File: src/rtl/gfx_pkg.sv
// Shared fixed-point types and constants for the geometry pipeline.
// Q16.16 vertex words, vector bundles and the perspective-divide state set.
package gfx_pkg;

  typedef logic [31:0] fx32_t;
  typedef fx32_t [0:3] vec4_t;
  typedef fx32_t [0:2] vec3_t;

  localparam fx32_t FX_ONE = 32'h0001_0000;
  localparam fx32_t FX_MAX = 32'h7FFF_FFFF;
  localparam fx32_t FX_MIN = 32'h8000_0000;

  localparam int DEF_ITERS = 48;

  typedef enum logic [1:0] {
    S_IDLE,
    S_DIV,
    S_OUT
  } pd_state_t;

  // 0x8000_0000 maps to 2^31 as an unsigned magnitude.
  function automatic logic [31:0] fx_mag(input fx32_t v);
    return v[31] ? (~v + 32'd1) : v;
  endfunction

endpackage

File: src/rtl/seq_div.sv
// Unsigned restoring divider: 48-bit dividend by 32-bit divisor,
// one quotient bit per clock.
module seq_div
  import gfx_pkg::*;
#(
  parameter int ITERS = DEF_ITERS
) (
  input  logic        clk,
  input  logic        rst,
  input  logic        start,
  input  logic [47:0] dividend,
  input  logic [31:0] divisor,
  output logic        busy,
  output logic        done,
  output logic [47:0] quotient,
  output logic        dz
);

  localparam int CW = $clog2(ITERS + 1);

  logic [47:0] qd;
  logic [31:0] rem;
  logic [31:0] dsr;
  logic [CW-1:0] cnt;
  logic [32:0] rem_sh;
  logic [32:0] trial;
  logic        ge;

  assign rem_sh = {rem, qd[47]};
  assign trial  = rem_sh - {1'b0, dsr};
  assign ge     = rem_sh >= {1'b0, dsr};

  // High during the cycle whose edge shifts in the last bit.
  assign done     = busy && (cnt == CW'(1));
  assign quotient = qd;

  always_ff @(posedge clk) begin
    if (rst) begin
      qd   <= '0;
      rem  <= '0;
      dsr  <= '0;
      cnt  <= '0;
      busy <= 1'b0;
      dz   <= 1'b0;
    end else if (start) begin
      qd   <= dividend;
      rem  <= '0;
      dsr  <= divisor;
      cnt  <= CW'(ITERS);
      busy <= 1'b1;
      dz   <= (divisor == '0);
    end else if (busy) begin
      rem <= ge ? trial[31:0] : rem_sh[31:0];
      qd  <= {qd[46:0], ge};
      cnt <= cnt - CW'(1);
      if (cnt == CW'(1)) busy <= 1'b0;
    end
  end

endmodule

File: src/rtl/persp_div.sv
// Perspective divide: x/w, y/w, z/w in Q16.16 with a fixed
// 147-cycle latency, one shared sequential divider.
module persp_div
  import gfx_pkg::*;
#(
  parameter int FRAC_BITS = 16,
  parameter int ITERS     = DEF_ITERS
) (
  input  logic  clk,
  input  logic  rst,
  input  logic  in_valid,
  input  vec4_t in_vec,
  output logic  in_ready,
  output logic  out_valid,
  input  logic  out_ready,
  output vec3_t out_vec,
  output logic  out_dz
);

  pd_state_t state, nxt;

  vec4_t       v;
  logic [1:0]  idx;
  logic        ld;
  logic [47:0] raw_x;
  logic [47:0] raw_y;

  logic        start, busy, done, dz;
  logic [47:0] q;
  logic [47:0] dvd;

  assign dvd   = 48'(fx_mag(v[idx])) << FRAC_BITS;
  assign start = (state == S_DIV) && ld && !busy;

  seq_div #(.ITERS(ITERS)) u_div (
    .clk      (clk),
    .rst      (rst),
    .start    (start),
    .dividend (dvd),
    .divisor  (fx_mag(v[3])),
    .busy     (busy),
    .done     (done),
    .quotient (q),
    .dz       (dz)
  );

  // Sign and saturation are applied to the unsigned quotient.
  function automatic fx32_t fin(input fx32_t n, input logic ws,
                                input logic [47:0] mq, input logic z);
    if (z)
      return (n == '0) ? '0 : (n[31] ? FX_MIN : FX_MAX);
    if (n[31] ^ ws)
      return (mq > 48'h7FFF_FFFF) ? FX_MIN : (~mq[31:0] + 32'd1);
    return (mq > 48'h7FFF_FFFF) ? FX_MAX : mq[31:0];
  endfunction

  always_ff @(posedge clk) begin
    if (rst) state <= S_IDLE;
    else     state <= nxt;
  end

  always_comb begin
    nxt = state;
    unique case (state)
      S_IDLE: if (in_valid) nxt = S_DIV;
      S_DIV:  if (done && idx == 2'd2) nxt = S_OUT;
      S_OUT:  if (out_ready) nxt = S_IDLE;
      default: nxt = S_IDLE;
    endcase
  end

  always_comb begin
    in_ready  = (state == S_IDLE);
    out_valid = (state == S_OUT);
    out_vec   = '0;
    out_dz    = 1'b0;
    if (state == S_OUT) begin
      out_vec[0] = fin(v[0], v[3][31], raw_x, dz);
      out_vec[1] = fin(v[1], v[3][31], raw_y, dz);
      out_vec[2] = fin(v[2], v[3][31], q, dz);
      out_dz     = dz;
    end
  end

  always_ff @(posedge clk) begin
    if (rst) begin
      v     <= '0;
      idx   <= '0;
      ld    <= 1'b0;
      raw_x <= '0;
      raw_y <= '0;
    end else begin
      if (state == S_IDLE && in_valid) begin
        v   <= in_vec;
        idx <= '0;
        ld  <= 1'b1;
      end
      // Each load edge banks the previous component's quotient.
      if (start) begin
        ld <= 1'b0;
        if (idx == 2'd1) raw_x <= q;
        if (idx == 2'd2) raw_y <= q;
      end
      if (state == S_DIV && done) begin
        idx <= idx + 2'd1;
        ld  <= 1'b1;
      end
    end
  end

endmodule

File: config.mk
export PLATFORM = ihp-sg13g2
export DESIGN_NAME = persp_div
export DESIGN_NICKNAME = d
export VERILOG_FILES = /design/src/rtl/gfx_pkg.sv /design/src/rtl/seq_div.sv /design/src/rtl/persp_div.sv
export SDC_FILE = /design/constraint.sdc
export NUM_CORES = 1
export LEC_CHECK = 0
export BUFFER_PORTS_ARGS = -buffer_cell sg13g2_buf_4
export CORE_ASPECT_RATIO = 2
export CORE_MARGIN = 30
export CORE_UTILIZATION = 45
export DETAILED_ROUTE_END_ITERATION = 6
export GPL_ROUTABILITY_DRIVEN = 0
export SLEW_MARGIN = 30
export SYNTH_ARGS = -nofsm -noshare
export SYNTH_HDL_FRONTEND = slang
export SYNTH_HIERARCHICAL = 1
export SYNTH_SLANG_ARGS = --single-unit
File: constraint.sdc
create_clock -name clk -period 2.4 [get_ports clk]
set_input_delay 0.24 -clock clk [delete_from_list [all_inputs] [get_ports clk]]
set_output_delay 0.24 -clock clk [all_outputs]
set_load 0.02 [all_outputs]
### Yosys cells after proc, flatten, opt, wreduce, memory -nomap -nowiden

Cells that the tools add are included.
W data, S select, Z words.

| word-level totals | value |
|---|---|
| register bits after elaboration | 349 |
| bits in latches | 0 |
| memory bits (writable) | 0 |
| bits in read-only memories | 0 |
| output and inout bits | 99 |
| memories kept | 0 |

| operators by class | value |
|---|---|
| add/sub/neg operators | 8 |
| multiply operators | 0 |
| div/mod/pow operators | 0 |
| magnitude comparators | 5 |
| equality and inequality tests | 8 |
| shift-type cells | 0 |
| mux-type cells | 59 |
| bitwise logic cells | 9 |
| reductions and logical operators | 19 |

Operators by type and width:

| cell | count |
|---|---|
| $mux W32 | 29 |
| $add A32 B1 Y32 const B | 5 |
| $not A32 Y32 | 5 |
| $gt A48 B31 Y1 const B | 3 |
| $logic_not A32 Y1 | 4 |
| $mux W48 | 2 |
| $mux W96 | 1 |
| $bmux W32 S2 | 1 |
| $ge A33 B32 Y1 | 1 |
| $sub A32 B32 Y32 | 1 |
| $mux W1 | 18 |
| $mux W6 | 2 |
| $mux W2 | 5 |
| $eq A6 B1 Y1 const B | 1 |
| $logic_and A1 B1 Y1 | 6 |
| $pmux W2 S3 | 1 |
| $sub A6 B1 Y6 const B | 1 |
| $eq A2 B1 Y1 const B | 2 |
| $eq A2 B2 Y1 const B | 2 |
| $ne A2 B2 Y1 const B | 2 |
| $reduce_and A2 Y1 | 2 |
| $reduce_bool A2 Y1 | 2 |
| $ge A3 B3 Y1 const B | 1 |
| $not A2 Y3 | 1 |
| 8 further kinds | 10 |

### Depth between registers and ports, before layout

Gate-level depths: netlist of the first run.

| logic depth | value |
|---|---|
| word-level depth | 8 |
| depth in mapped cells | 18 |
| depth with buffers taken out | 13 |

### Hierarchy

The synthesis of the first run kept the hierarchy.

Modules (own cells, without submodules):

| module | instances | cells an instance | area each (um^2) | seq. area each (um^2) |
|---|---|---|---|---|
| persp_div | 1 | 2152 | 29275.2 | 11218.4 |
| seq_div | 1 | 994 | 14215.6 | 5878.7 |

### Worst setup path before layout of the first run

No wires, ideal clock.

| timing path | value |
|---|---|
| path kind | reg2reg |
| from | register v[0] in the netlist's numbering |
| to | register u_div.dz |
| library setup time | 0.129 ns |
| data arrival time | 1.940 ns |
| path slack | 0.331 ns |
| cell stages (with the launch flop) | 16 |
| path through | dfrbpq_1 -> buf_2 -> or4_1 -> buf_1 -> or4_1 -> buf_1 -> nor4_2 -> and4_1 -> buf_1 -> a21oi_1 -> xor2_1 -> nor4_1 -> nand4_1 -> nor4_1 -> nand4_1 -> o21ai_1 |

| on the way | value |
|---|---|
| word-level cells in the longest chain between the ends | 4 |

Ends and longest elaborated chain:

| what | RTL line | source |
|---|---|---|
| start, declared | persp_div.sv:22 | `vec4_t v;` |
| start signal, assigned | persp_div.sv:94 | `v <= in_vec;` |
| $not A32 Y32 | gfx_pkg.sv:23 | `return v[31] ? (~v + 32'd1) : v;` |
| $add A32 B1 Y32 | gfx_pkg.sv:23 |  |
| $mux W32 (*) | gfx_pkg.sv:23 |  |
| $logic_not A32 Y1 (*) | seq_div.sv:51 | `dz <= (divisor == '0);` |
| end signal, assigned | seq_div.sv:51 |  |
| end, declared | seq_div.sv:16 | `output logic dz` |

Every way passes the cells marked *; elsewhere a longest branch is shown, timed or not.
A chain may end at the register's enable or synchronous reset.

### Worst setup path after layout of the first run

| timing path | value |
|---|---|
| from | register idx[1] |
| to | register u_div.qd[35], in the netlist u_div/quotient[35] |

| on the way | value |
|---|---|
| word-level cells in the longest chain between the ends | 8 |

Ends and longest elaborated chain:

| what | RTL line | source |
|---|---|---|
| start, declared | persp_div.sv:23 | `logic [1:0] idx;` |
| start signal, assigned | persp_div.sv:105 | `idx <= idx + 2'd1;` |
| $not A2 Y3 (not written as such) (*) | persp_div.sv:32 | `assign dvd = 48'(fx_mag(v[idx])) << FRAC_BITS;` |
| $bmux W32 S2 (*) | persp_div.sv:32 |  |
| $mux W32 (not written as such) (*) (2 in a row) | persp_div.sv:32 |  |
| $not A32 Y32 | gfx_pkg.sv:23 |  |
| $add A32 B1 Y32 | gfx_pkg.sv:23 |  |
| $mux W32 (*) | gfx_pkg.sv:23 |  |
| via dvd[35] | persp_div.sv:30 | `logic [47:0] dvd;` |
| $mux W48 (*) | seq_div.sv:45 | `end else if (start) begin` |
| end signal, assigned | seq_div.sv:46 | `qd <= dividend;` |
| end signal, assigned | seq_div.sv:54 | `qd <= {qd[46:0], ge};` |
| end, declared | seq_div.sv:21 | `logic [47:0] qd;` |

The timed path passes the listed nets; every way through them passes the cells marked *. The select of a mux whose other input is x is not followed.

==> impl_metrics.py, run 1 <==
metrics = {
    "clock_tree": {
        "cts_buffers": 53,
        "clk_pin_slew_worst_paths_ns": 0.02,
        "clk_latency_ns": 0.29,
        "cts_root_buf": "buf_16",
        "clk_path_buf_depth": 3,
        "cts_tree": "done",
        "cts.sinks": 349,
        "cts_max_level": 3,
    },
    "routing": {
        "via_per_inst": 6.48,
        "route.detailed.drc": 0,
        "first_pass_iters": 5,
        "drtIter0Drc": 1804,
        "drt-wirelength-per-cell_um": 30.4,
        "vias": 24503,
        "totalWireLength_um": 115000,
        "ant_nets": 0,
    },
    "worst_setup_path": {
        "setup.worst_path.end_class": "register",
        "worstPathRequired_ns": 2.56,
        "cp_max_fo": 8,
        "slowest_stage": "dfrbpq_1",
        "max_stage_delay_ns": 0.36,
        "cp.arrival_ns": 2.40,
        "r2r_slack_ns": 0.15,
        "critPathBufInv": 3,
        "critPathLaunchType": "register",
        "worst-setup-path-type": "register to register",
        "crit_chain": "buf_8 > buf_4 > mux4_1 > or2_1 > or4_1 > buf_1 > nand3b_1 > o21ai_1 > xnor2_1 > nand2_1 > a21oi_1",
        "cpLargestDelayFamily": "simple AND/OR/NAND/NOR gates",
    },
    "timing": {
        "worstMarginPinSlew_ns": 0.474,
        "worst_slack_ns": 0.155,
        "period_share": 0.935,
        "finalHoldViolations": 0,
        "maxSlewViolCount": 0,
        "fin_worst_skew_ns": 0.0104,
        "finalSetupViolCount": 0,
        "clock.fmax_ghz": 0.445,
        "drv_fanout": 0,
        "layout_min_cycle_time_ns": 2.25,
        "max_slew_margin": 0.811,
    },
    "synth": {
        "synth-seq-cells": 349,
        "synth_area_um2": 43500,
        "synthFlopType": "dfrbpq_1",
        "synth_area_leaders": "dfrbpq_1, nand2_1, a21oi_1",
        "synth_common_cells": "nand2_1, a21oi_1, dfrbpq_1",
        "synth_top_area_cell": "dfrbpq_1",
        "synth-compound-area-share": 0.178,
        "synth_top_area_frac": 0.393,
        "netlist_instances": 3146,
        "seq_area_frac_synth": 0.393,
        "synth_comb_area_leader": "simple AND/OR/NAND/NOR gates",
        "synth.most_common_cell": "nand2_1",
        "syn_avg_cell_area_um2": 13.8,
        "synth-simple-area-share": 0.253,
        "synth_xor_area_frac": 0.0424,
        "ys_types": 38,
        "yosysWarningCount": 4,
        "synthMuxAreaShare": 0.0501,
    },
    "placed_design": {
        "port_buffers": 230,
        "hpwl_um": 96700,
        "place_ws_ns": 0.0412,
    },
    "die": {
        "dieWidth_um": 280,
        "ios": 231,
        "start_util": 0.452,
        "tap_cells": 0,
        "die_h_um": 500,
        "core_um2": 96200,
        "dieArea_um2": 140000,
        "rows": 116,
    },
    "pwr": {
        "p_leak_nw": 3020,
        "max-vdd-ir-drop_mv": 20.5,
        "finalPower_mw": 15.8,
        "p_per_area_nw_per_um2": 303,
    },
    "final_layout": {
        "fin_nets": 3913,
        "syn2layout_area_growth_pct": 19.4,
        "drive_above_1_share": 0.0962,
        "num_antenna_cells": 0,
    },
    "status": {
        "outcome": "finished, final reports clean",
    },
    "global_route": {
        "grtUsageTotal": 0.106,
        "first_global_vias": 23000,
        "overflow": 0,
        "grt_pass1_wl_um": 170000,
        "grt_start_max_net_pins": 9,
        "antenna_found_initial": 0,
    },
    "run": {
        "drv_cap": 0,
    },
    "min_path": {
        "hold_path_class": "input pin to register",
    },
}
tightest hold or removal path: cells and delay by family:
kind                   cells  cell delay, ns
AOI/OAI and AO/OA          1            0.05
and+or+nand+nor            1            0.03
buffers and inverters      1            0.06
layout make-up:
cell class                 count  area, um2
clock buffer                  58       2610
fill                        5590      44200
multi-input combinational   2326      22900
sequential                   349      17100
timing repair buffer         617       6330
inverter                      69        376
tie                          365       2650
flip-flops by register name, summed over array words and instances (netlist names):
| signal | flops |
|---|---|
| u_div/dz | 1 |
| idx | 2 |
| u_div/cnt | 6 |
| u_div/busy | 1 |
| u_div/rem | 32 |
| raw_y | 48 |
| raw_x | 48 |
| u_div/quotient | 48 |
| u_div/dsr | 32 |
| state | 2 |
| v | 128 |
| ld | 1 |
per-layer routing:
metal,wire [um],vias up,part of all wire,track usage
Metal1,-,11942,-,-
Metal2,61700,11295,0.54,0.289
Metal3,41000,1252,0.36,0.132
Metal4,12400,14,0.11,0.0216
Metal5,70,-,0.00061,0
what timing repair did:
action / CTS / global route
endpoints found under the setup margin: 8 / 102
hold buffers: 0 / 0
resized for setup: 3 / 30
pin swaps: 2 / 19
setup buffers: 2 / 25
through the flow:
stage	area [um2]	utilization	setup TNS, ns	hold slack [ns]	instances
2_1_floorplan	46100	-	0	0.275	3508
3_3_place_gp	49000	0.509	0	0.286	3699
3_5_place_dp	49000	0.509	0	0.291	3699
4_1_cts	51600	0.537	0	0.0411	3759
5_1_grt	51900	0.540	-0.0527	0.0448	3784
6_report	51900	0.540	0	0.122	3784
cell usage in the layout, fill, tap and decap left out, types with 25 or more instances in the layout:
master	netlist	final
a21oi_1	438	438
a221oi_1	71	71
buf_1	339	346
buf_16	2	57
buf_2	43	25
buf_4	8	244
dfrbpq_1	349	347
inv_1	69	69
mux2_1	53	53
mux4_1	32	32
nand2_1	714	712
nand2b_1	47	47
nand3_1	50	50
nand4_1	31	31
nor2_1	138	135
nor2b_1	55	52
nor3_1	72	70
nor4_1	70	65
o21ai_1	253	253
or2_1	36	36
tiehi	2	349
xnor2_1	83	83
xor2_1	44	44
logic make-up after synthesis:
| kind of cell | after synthesis |
|---|---|
| simple gates | 1316 |
| compound gates | 798 |
| buf+inv | 468 |
| flops | 349 |
| xor+xnor | 127 |
| mux | 85 |
| other cells | 3 |
path summary, 6_finish.rpt:
check / startpoint / to / depth (start not counted)
worst max-delay path: idx[1] / u_div/quotient[35] / 11
worst min-delay path: in_vec[99] / v[99] / 3
worst max register to register: idx[1] / u_div/quotient[35] / 11
worst min register to register: raw_x[41] / raw_x[41] / 2
power breakdown:
part | switching (mW) | total [mW] | internal (mW)
Clock | 1.81 | 5.29 | 3.48
Combinational | 1.28 | 2.18 | 0.890
Sequential | 0.173 | 8.29 | 8.12
Total | 3.27 | 15.8 | 12.5
(Power assumes the default switching activity.)
==> run 2, diff against run 1 <==
--- a/config.mk
+++ b/config.mk
@@ -7,10 +7,10 @@
 export LEC_CHECK = 0
 export BUFFER_PORTS_ARGS = -buffer_cell sg13g2_buf_4
 export CORE_ASPECT_RATIO = 2
-export CORE_MARGIN = 30
+export CORE_MARGIN = 20
 export CORE_UTILIZATION = 45
 export DETAILED_ROUTE_END_ITERATION = 6
-export GPL_ROUTABILITY_DRIVEN = 0
+export GPL_ROUTABILITY_DRIVEN = 1
 export SLEW_MARGIN = 30
 export SYNTH_ARGS = -nofsm -noshare
 export SYNTH_HDL_FRONTEND = slang
==> impl_metrics.py, run 2 (same netlist as run 1, synthesis figures left out) <==
metrics = {
    "status": {
        "outcome": "finished, final reports clean",
    },
    "pwr": {
        "finalPower_mw": 15.9,
        "p_leak_nw": 2950,
        "p_per_area_nw_per_um2": 304,
        "max-vdd-ir-drop_mv": 26.0,
    },
    "routing": {
        "wl_metal2_um": 60700,
        "totalWireLength_um": 115000,
        "route.detailed.drc": 0,
        "vias": 24795,
        "via_per_inst": 6.50,
        "ant_nets": 0,
        "metal4WireLength_um": 13800,
        "drtIter0Drc": 2222,
        "drt-wirelength-per-cell_um": 30.2,
        "routed-wl-metal3_um": 40400,
        "first_pass_iters": 5,
    },
    "timing": {
        "rsz0062_at_grt": "true",
        "period_share": 0.980,
        "drv_fanout": 0,
        "layout_min_cycle_time_ns": 2.35,
        "finalHoldViolations": 0,
        "fin_worst_skew_ns": 0.0119,
        "maxSlewViolCount": 0,
        "finalSetupViolCount": 0,
        "fin_setup_tns_ns": 0,
        "worstMarginPinSlew_ns": 0.583,
        "max_slew_margin": 0.767,
        "clock.fmax_ghz": 0.425,
    },
    "worst_setup_path": {
        "cpLargestDelayFamily": "simple AND/OR/NAND/NOR gates",
        "worst-setup-path-type": "register to register",
        "critPathBufInv": 0,
        "max_stage_delay_ns": 0.26,
        "setup.worst_path.end_class": "register",
        "critPathLaunchType": "register",
        "rr_worst_depth": 11,
        "r2r_slack_ns": 0.05,
        "slowest_stage": "or4_1",
        "crit_chain": "or4_1 > or4_1 > or2_1 > or4_1 > o21ai_1 > xnor2_1 > nor4_1 > nand4_1 > nor4_2 > nand4_1 > o21ai_1",
        "timing.rr.end": "u_div/dz",
        "cp.arrival_ns": 2.50,
        "r2r_start": "v[1]",
        "cpMostUsedCell": "or4_1",
        "cp_max_fo": 5,
        "worstPathRequired_ns": 2.55,
    },
    "final_layout": {
        "finalInstanceArea_um2": 52300,
        "postLayoutCoreUtil": 0.549,
        "num_antenna_cells": 0,
        "largest_reg_flops": 128,
        "final_common_cell": "nand2_1",
        "fillCellCount": 5474,
        "fin_nets": 3944,
        "final_cell_mix": "nand2_1, a21oi_1, buf_1",
        "syn2layout_area_growth_pct": 20.4,
        "drive_above_1_share": 0.107,
        "regMostFlops": "v",
    },
    "min_path": {
        "min_from": "in_vec[69]",
        "min_to": "v[69]",
        "holdPathStages": 3,
        "hold_path_class": "input pin to register",
    },
    "die": {
        "die_h_um": 480,
        "dieWidth_um": 260,
        "core_um2": 95400,
        "rows": 115,
        "start_util": 0.456,
        "dieArea_um2": 125000,
        "tap_cells": 0,
        "ios": 231,
    },
    "clock_tree": {
        "cts_buffers": 53,
        "cts_max_level": 3,
        "cts_hold_buf": 0,
        "cts.sinks": 349,
        "clk_pin_slew_worst_paths_ns": 0.03,
        "cts_root_buf": "buf_16",
        "clk_latency_ns": 0.29,
        "cts_tree": "done",
        "clk_path_buf_depth": 3,
    },
    "placed_design": {
        "hpwl_um": 95100,
        "port_buffers": 230,
        "gp_congestion": 0.569,
        "place_area_um2": 49000,
    },
    "global_route": {
        "antenna_found_initial": 0,
        "grtUsageTotal": 0.119,
        "grt_start_max_net_pins": 9,
        "overflow": 0,
        "grt_pass1_wl_um": 171000,
        "first_global_vias": 23075,
    },
    "run": {
        "drv_cap": 0,
    },
}
run 2: routing by layer:
layer	vias up	share of wire	track usage
Metal5	-	0.00083	0
Metal4	24	0.12	0.0249
Metal3	1337	0.35	0.144
Metal2	11448	0.53	0.330
Metal1	11986	-	-
run 2: how the worst max path moves through the flow:
| stage | startpoint | endpoint | slack [ns] | cells after the start |
|---|---|---|---|---|
| global route | v[2] | u_div/dz | -0.11 | 12 |
| global placement | v[1] | u_div/dz | 0.09 | 11 |
| CTS | raw_y[0] | out_vec[59] | 0.002 | 9 |
| detailed placement | v[1] | u_div/dz | -0.04 | 11 |
| floorplan | v[0] | u_div/dz | 0.33 | 15 |
| finish | v[1] | u_div/dz | 0.05 | 11 |
run 2: repair_timing:
action	CTS	global route
setup buffers	7	53
gates resized for setup	3	62
pin swaps	5	35
setup endpoints to repair	10	106
run 2: report_power, final:
group | switching, mW | internal (mW)
clock | 1.82 | 3.48
sequential | 0.172 | 8.12
combinational | 1.34 | 0.968
run 2: area by class of cell:
class | instances | area, um2 | share of cell area
clock buffers | 58 | 2610 | 0.0498
inverters | 69 | 376 | 0.00717
multi-input cells | 2326 | 23000 | 0.439
flip-flops and latches | 349 | 17100 | 0.327
tie cells | 365 | 2650 | 0.0506
repair buffers | 648 | 6620 | 0.127
run 2: through the flow:
stage               std cells  setup WS, ns  hold slack (ns)
floorplan                3508         0.331            0.275
global placement         3697        0.0918            0.282
detailed placement       3697       -0.0393            0.291
CTS                      3762       0.00161           0.0375
global route             3815        -0.112           0.0226
finish                   3815        0.0489            0.122
run 2: worst reg2reg max path, stage by stage, from the launching register on:
cell      delay, ns
dfrbpq_1       0.23
or4_1          0.26
or4_1          0.22
or2_1          0.14
or4_1          0.21
o21ai_1        0.12
xnor2_1        0.11
nor4_1         0.25
nand4_1        0.23
nor4_2         0.22
nand4_1        0.18
o21ai_1        0.06
==> run 3, diff against run 2 <==
--- a/config.mk
+++ b/config.mk
@@ -10,7 +10,7 @@
 export CORE_MARGIN = 20
 export CORE_UTILIZATION = 45
 export DETAILED_ROUTE_END_ITERATION = 6
-export GPL_ROUTABILITY_DRIVEN = 1
+export PLACE_DENSITY = 0.74
 export SLEW_MARGIN = 30
 export SYNTH_ARGS = -nofsm -noshare
 export SYNTH_HDL_FRONTEND = slang
==> impl_metrics.py, run 3 (same netlist as run 1, synthesis figures left out) <==
metrics = {
    "timing": {
        "finalSetupViolCount": 0,
        "fin_setup_tns_ns": 0,
        "worstMarginPinSlew_ns": 0.450,
        "fin_worst_skew_ns": 0.0173,
        "period_share": 0.970,
        "finalHoldViolations": 0,
        "layout_min_cycle_time_ns": 2.33,
        "clock.fmax_ghz": 0.429,
        "worst_slack_ns": 0.0716,
        "rsz0062_at_grt": "true",
        "max_slew_margin": 0.820,
        "maxSlewViolCount": 0,
        "drv_fanout": 0,
    },
    "final_layout": {
        "num_antenna_cells": 0,
        "largest_reg_flops": 128,
        "postLayoutCoreUtil": 0.547,
        "syn2layout_area_growth_pct": 19.9,
        "fin_cells": 3796,
        "fillCellCount": 5503,
        "multi_input_area_um2": 23000,
        "seqCellArea_um2": 17100,
        "regMostFlops": "v",
        "final_common_cell": "nand2_1",
        "fin_nets": 3925,
        "drive_above_1_share": 0.102,
        "final_cell_mix": "nand2_1, a21oi_1, buf_1",
    },
    "clock_tree": {
        "cts.sinks": 349,
        "cts_root_buf": "buf_16",
        "cts_tree": "done",
        "cts_hold_buf": 0,
        "cts_buffers": 53,
        "clk_latency_ns": 0.29,
        "clk_pin_slew_worst_paths_ns": 0.03,
        "clk_path_buf_depth": 3,
        "cts_max_level": 3,
    },
    "status": {
        "outcome": "finished, final reports clean",
    },
    "die": {
        "core_um2": 95400,
        "ios": 231,
        "rows": 115,
        "start_util": 0.456,
        "dieArea_um2": 125000,
        "dieWidth_um": 260,
        "die_h_um": 480,
        "tap_cells": 0,
    },
    "global_route": {
        "first_global_vias": 22378,
        "grtUsageTotal": 0.114,
        "antenna_found_initial": 0,
        "grt_start_max_net_pins": 9,
        "grt_pass1_wl_um": 164000,
        "overflow": 0,
    },
    "placed_design": {
        "place_ws_ns": 0.0335,
        "port_buffers": 230,
        "hpwl_um": 90500,
        "gp_congestion": 0.555,
        "dp.cells": 3704,
    },
    "routing": {
        "first_pass_iters": 5,
        "route.detailed.drc": 0,
        "totalWireLength_um": 110000,
        "vias": 24421,
        "ant_nets": 0,
        "drtIter0Drc": 1995,
        "drt-wirelength-per-cell_um": 29.0,
        "via_per_inst": 6.43,
    },
    "pwr": {
        "p_leak_nw": 2950,
        "pwr-share-comb": 0.148,
        "p_sw_frac": 0.209,
        "seq_power_share": 0.519,
        "max-vdd-ir-drop_mv": 21.4,
        "p_clk_frac": 0.333,
        "finalPower_mw": 16.0,
        "p_per_area_nw_per_um2": 306,
        "power_switching_mw": 3.34,
        "internal_power_mw": 12.6,
    },
    "worst_setup_path": {
        "rr_worst_depth": 17,
        "cp.arrival_ns": 2.49,
        "setup.worst_path.end_class": "register",
        "critPathLaunchType": "register",
        "cp_max_fo": 8,
        "worst-setup-path-type": "register to register",
        "worstPathRequired_ns": 2.56,
    },
    "min_path": {
        "holdPathStages": 3,
        "hold_path_class": "input pin to register",
    },
    "run": {
        "drv_cap": 0,
    },
}
[run 3: area by class of cell]
cell class / instances / share of cell area
multi-input combinational: 2326 / 0.440
clock buffer: 58 / 0.0500
inverter: 69 / 0.00720
timing repair buffer: 629 / 0.124
sequential: 349 / 0.328
tie: 365 / 0.0508
[run 3: repair_timing]
action / CTS / global route
resized for setup: 3 / 59
setup buffers: 0 / 35
pin swaps: 0 / 25
endpoints found under the setup margin: 24 / 106
[run 3: metrics by stage]
stage                     area [um2]  hold slack, ns
after floorplan                46100           0.275
after global placement         48900           0.287
after detailed placement       49000           0.290
after CTS                      51600          0.0379
after global routing           52200          0.0541
final                          52200           0.124
[run 3: worst max-delay path, cell delays in order (launching register included)]
cell,delay [ns]
dfrbpq_2,0.19
nor2b_2,0.12
o21ai_1,0.09
o21ai_1,0.16
a21o_1,0.20
nand3_1,0.11
buf_4,0.10
nand2_2,0.05
a21oi_2,0.13
buf_1,0.10
o21ai_1,0.15
nor3_2,0.08
o21ai_1,0.16
buf_4,0.18
buf_8,0.08
nand4_1,0.09
xor2_1,0.12
a21oi_1,0.07
[run 3: path summary, 6_finish.rpt]
path,from,end,slack (ns)
worst max-delay path,u_div/rem[1],u_div/rem[28],0.07
worst min-delay path,in_vec[90],v[90],0.12
worst max register to register,u_div/rem[1],u_div/rem[28],0.07
worst min register to register,raw_y[39],raw_y[39],0.30
[run 3: power by group through the flow]
stage / Clock [mW] / Sequential (mW) / Combinational [mW]
detailed placement: 0 / 8.34 / 2.05
global route: 5.54 / 8.30 / 2.57
CTS: 5.34 / 8.28 / 2.06
floorplan: 0 / 8.23 / 1.61
global placement: 0 / 8.34 / 2.02
finish: 5.31 / 8.28 / 2.36
[run 3: metal layers]
| metal | share of wire | wire length [um] | vias to the layer above | track usage |
|---|---|---|---|---|
| Metal1 | - | - | 11951 | - |
| Metal2 | 0.53 | 58800 | 11152 | 0.324 |
| Metal3 | 0.35 | 38500 | 1308 | 0.137 |
| Metal4 | 0.12 | 12800 | 10 | 0.0173 |
| Metal5 | 0.00034 | 37 | - | 0 |
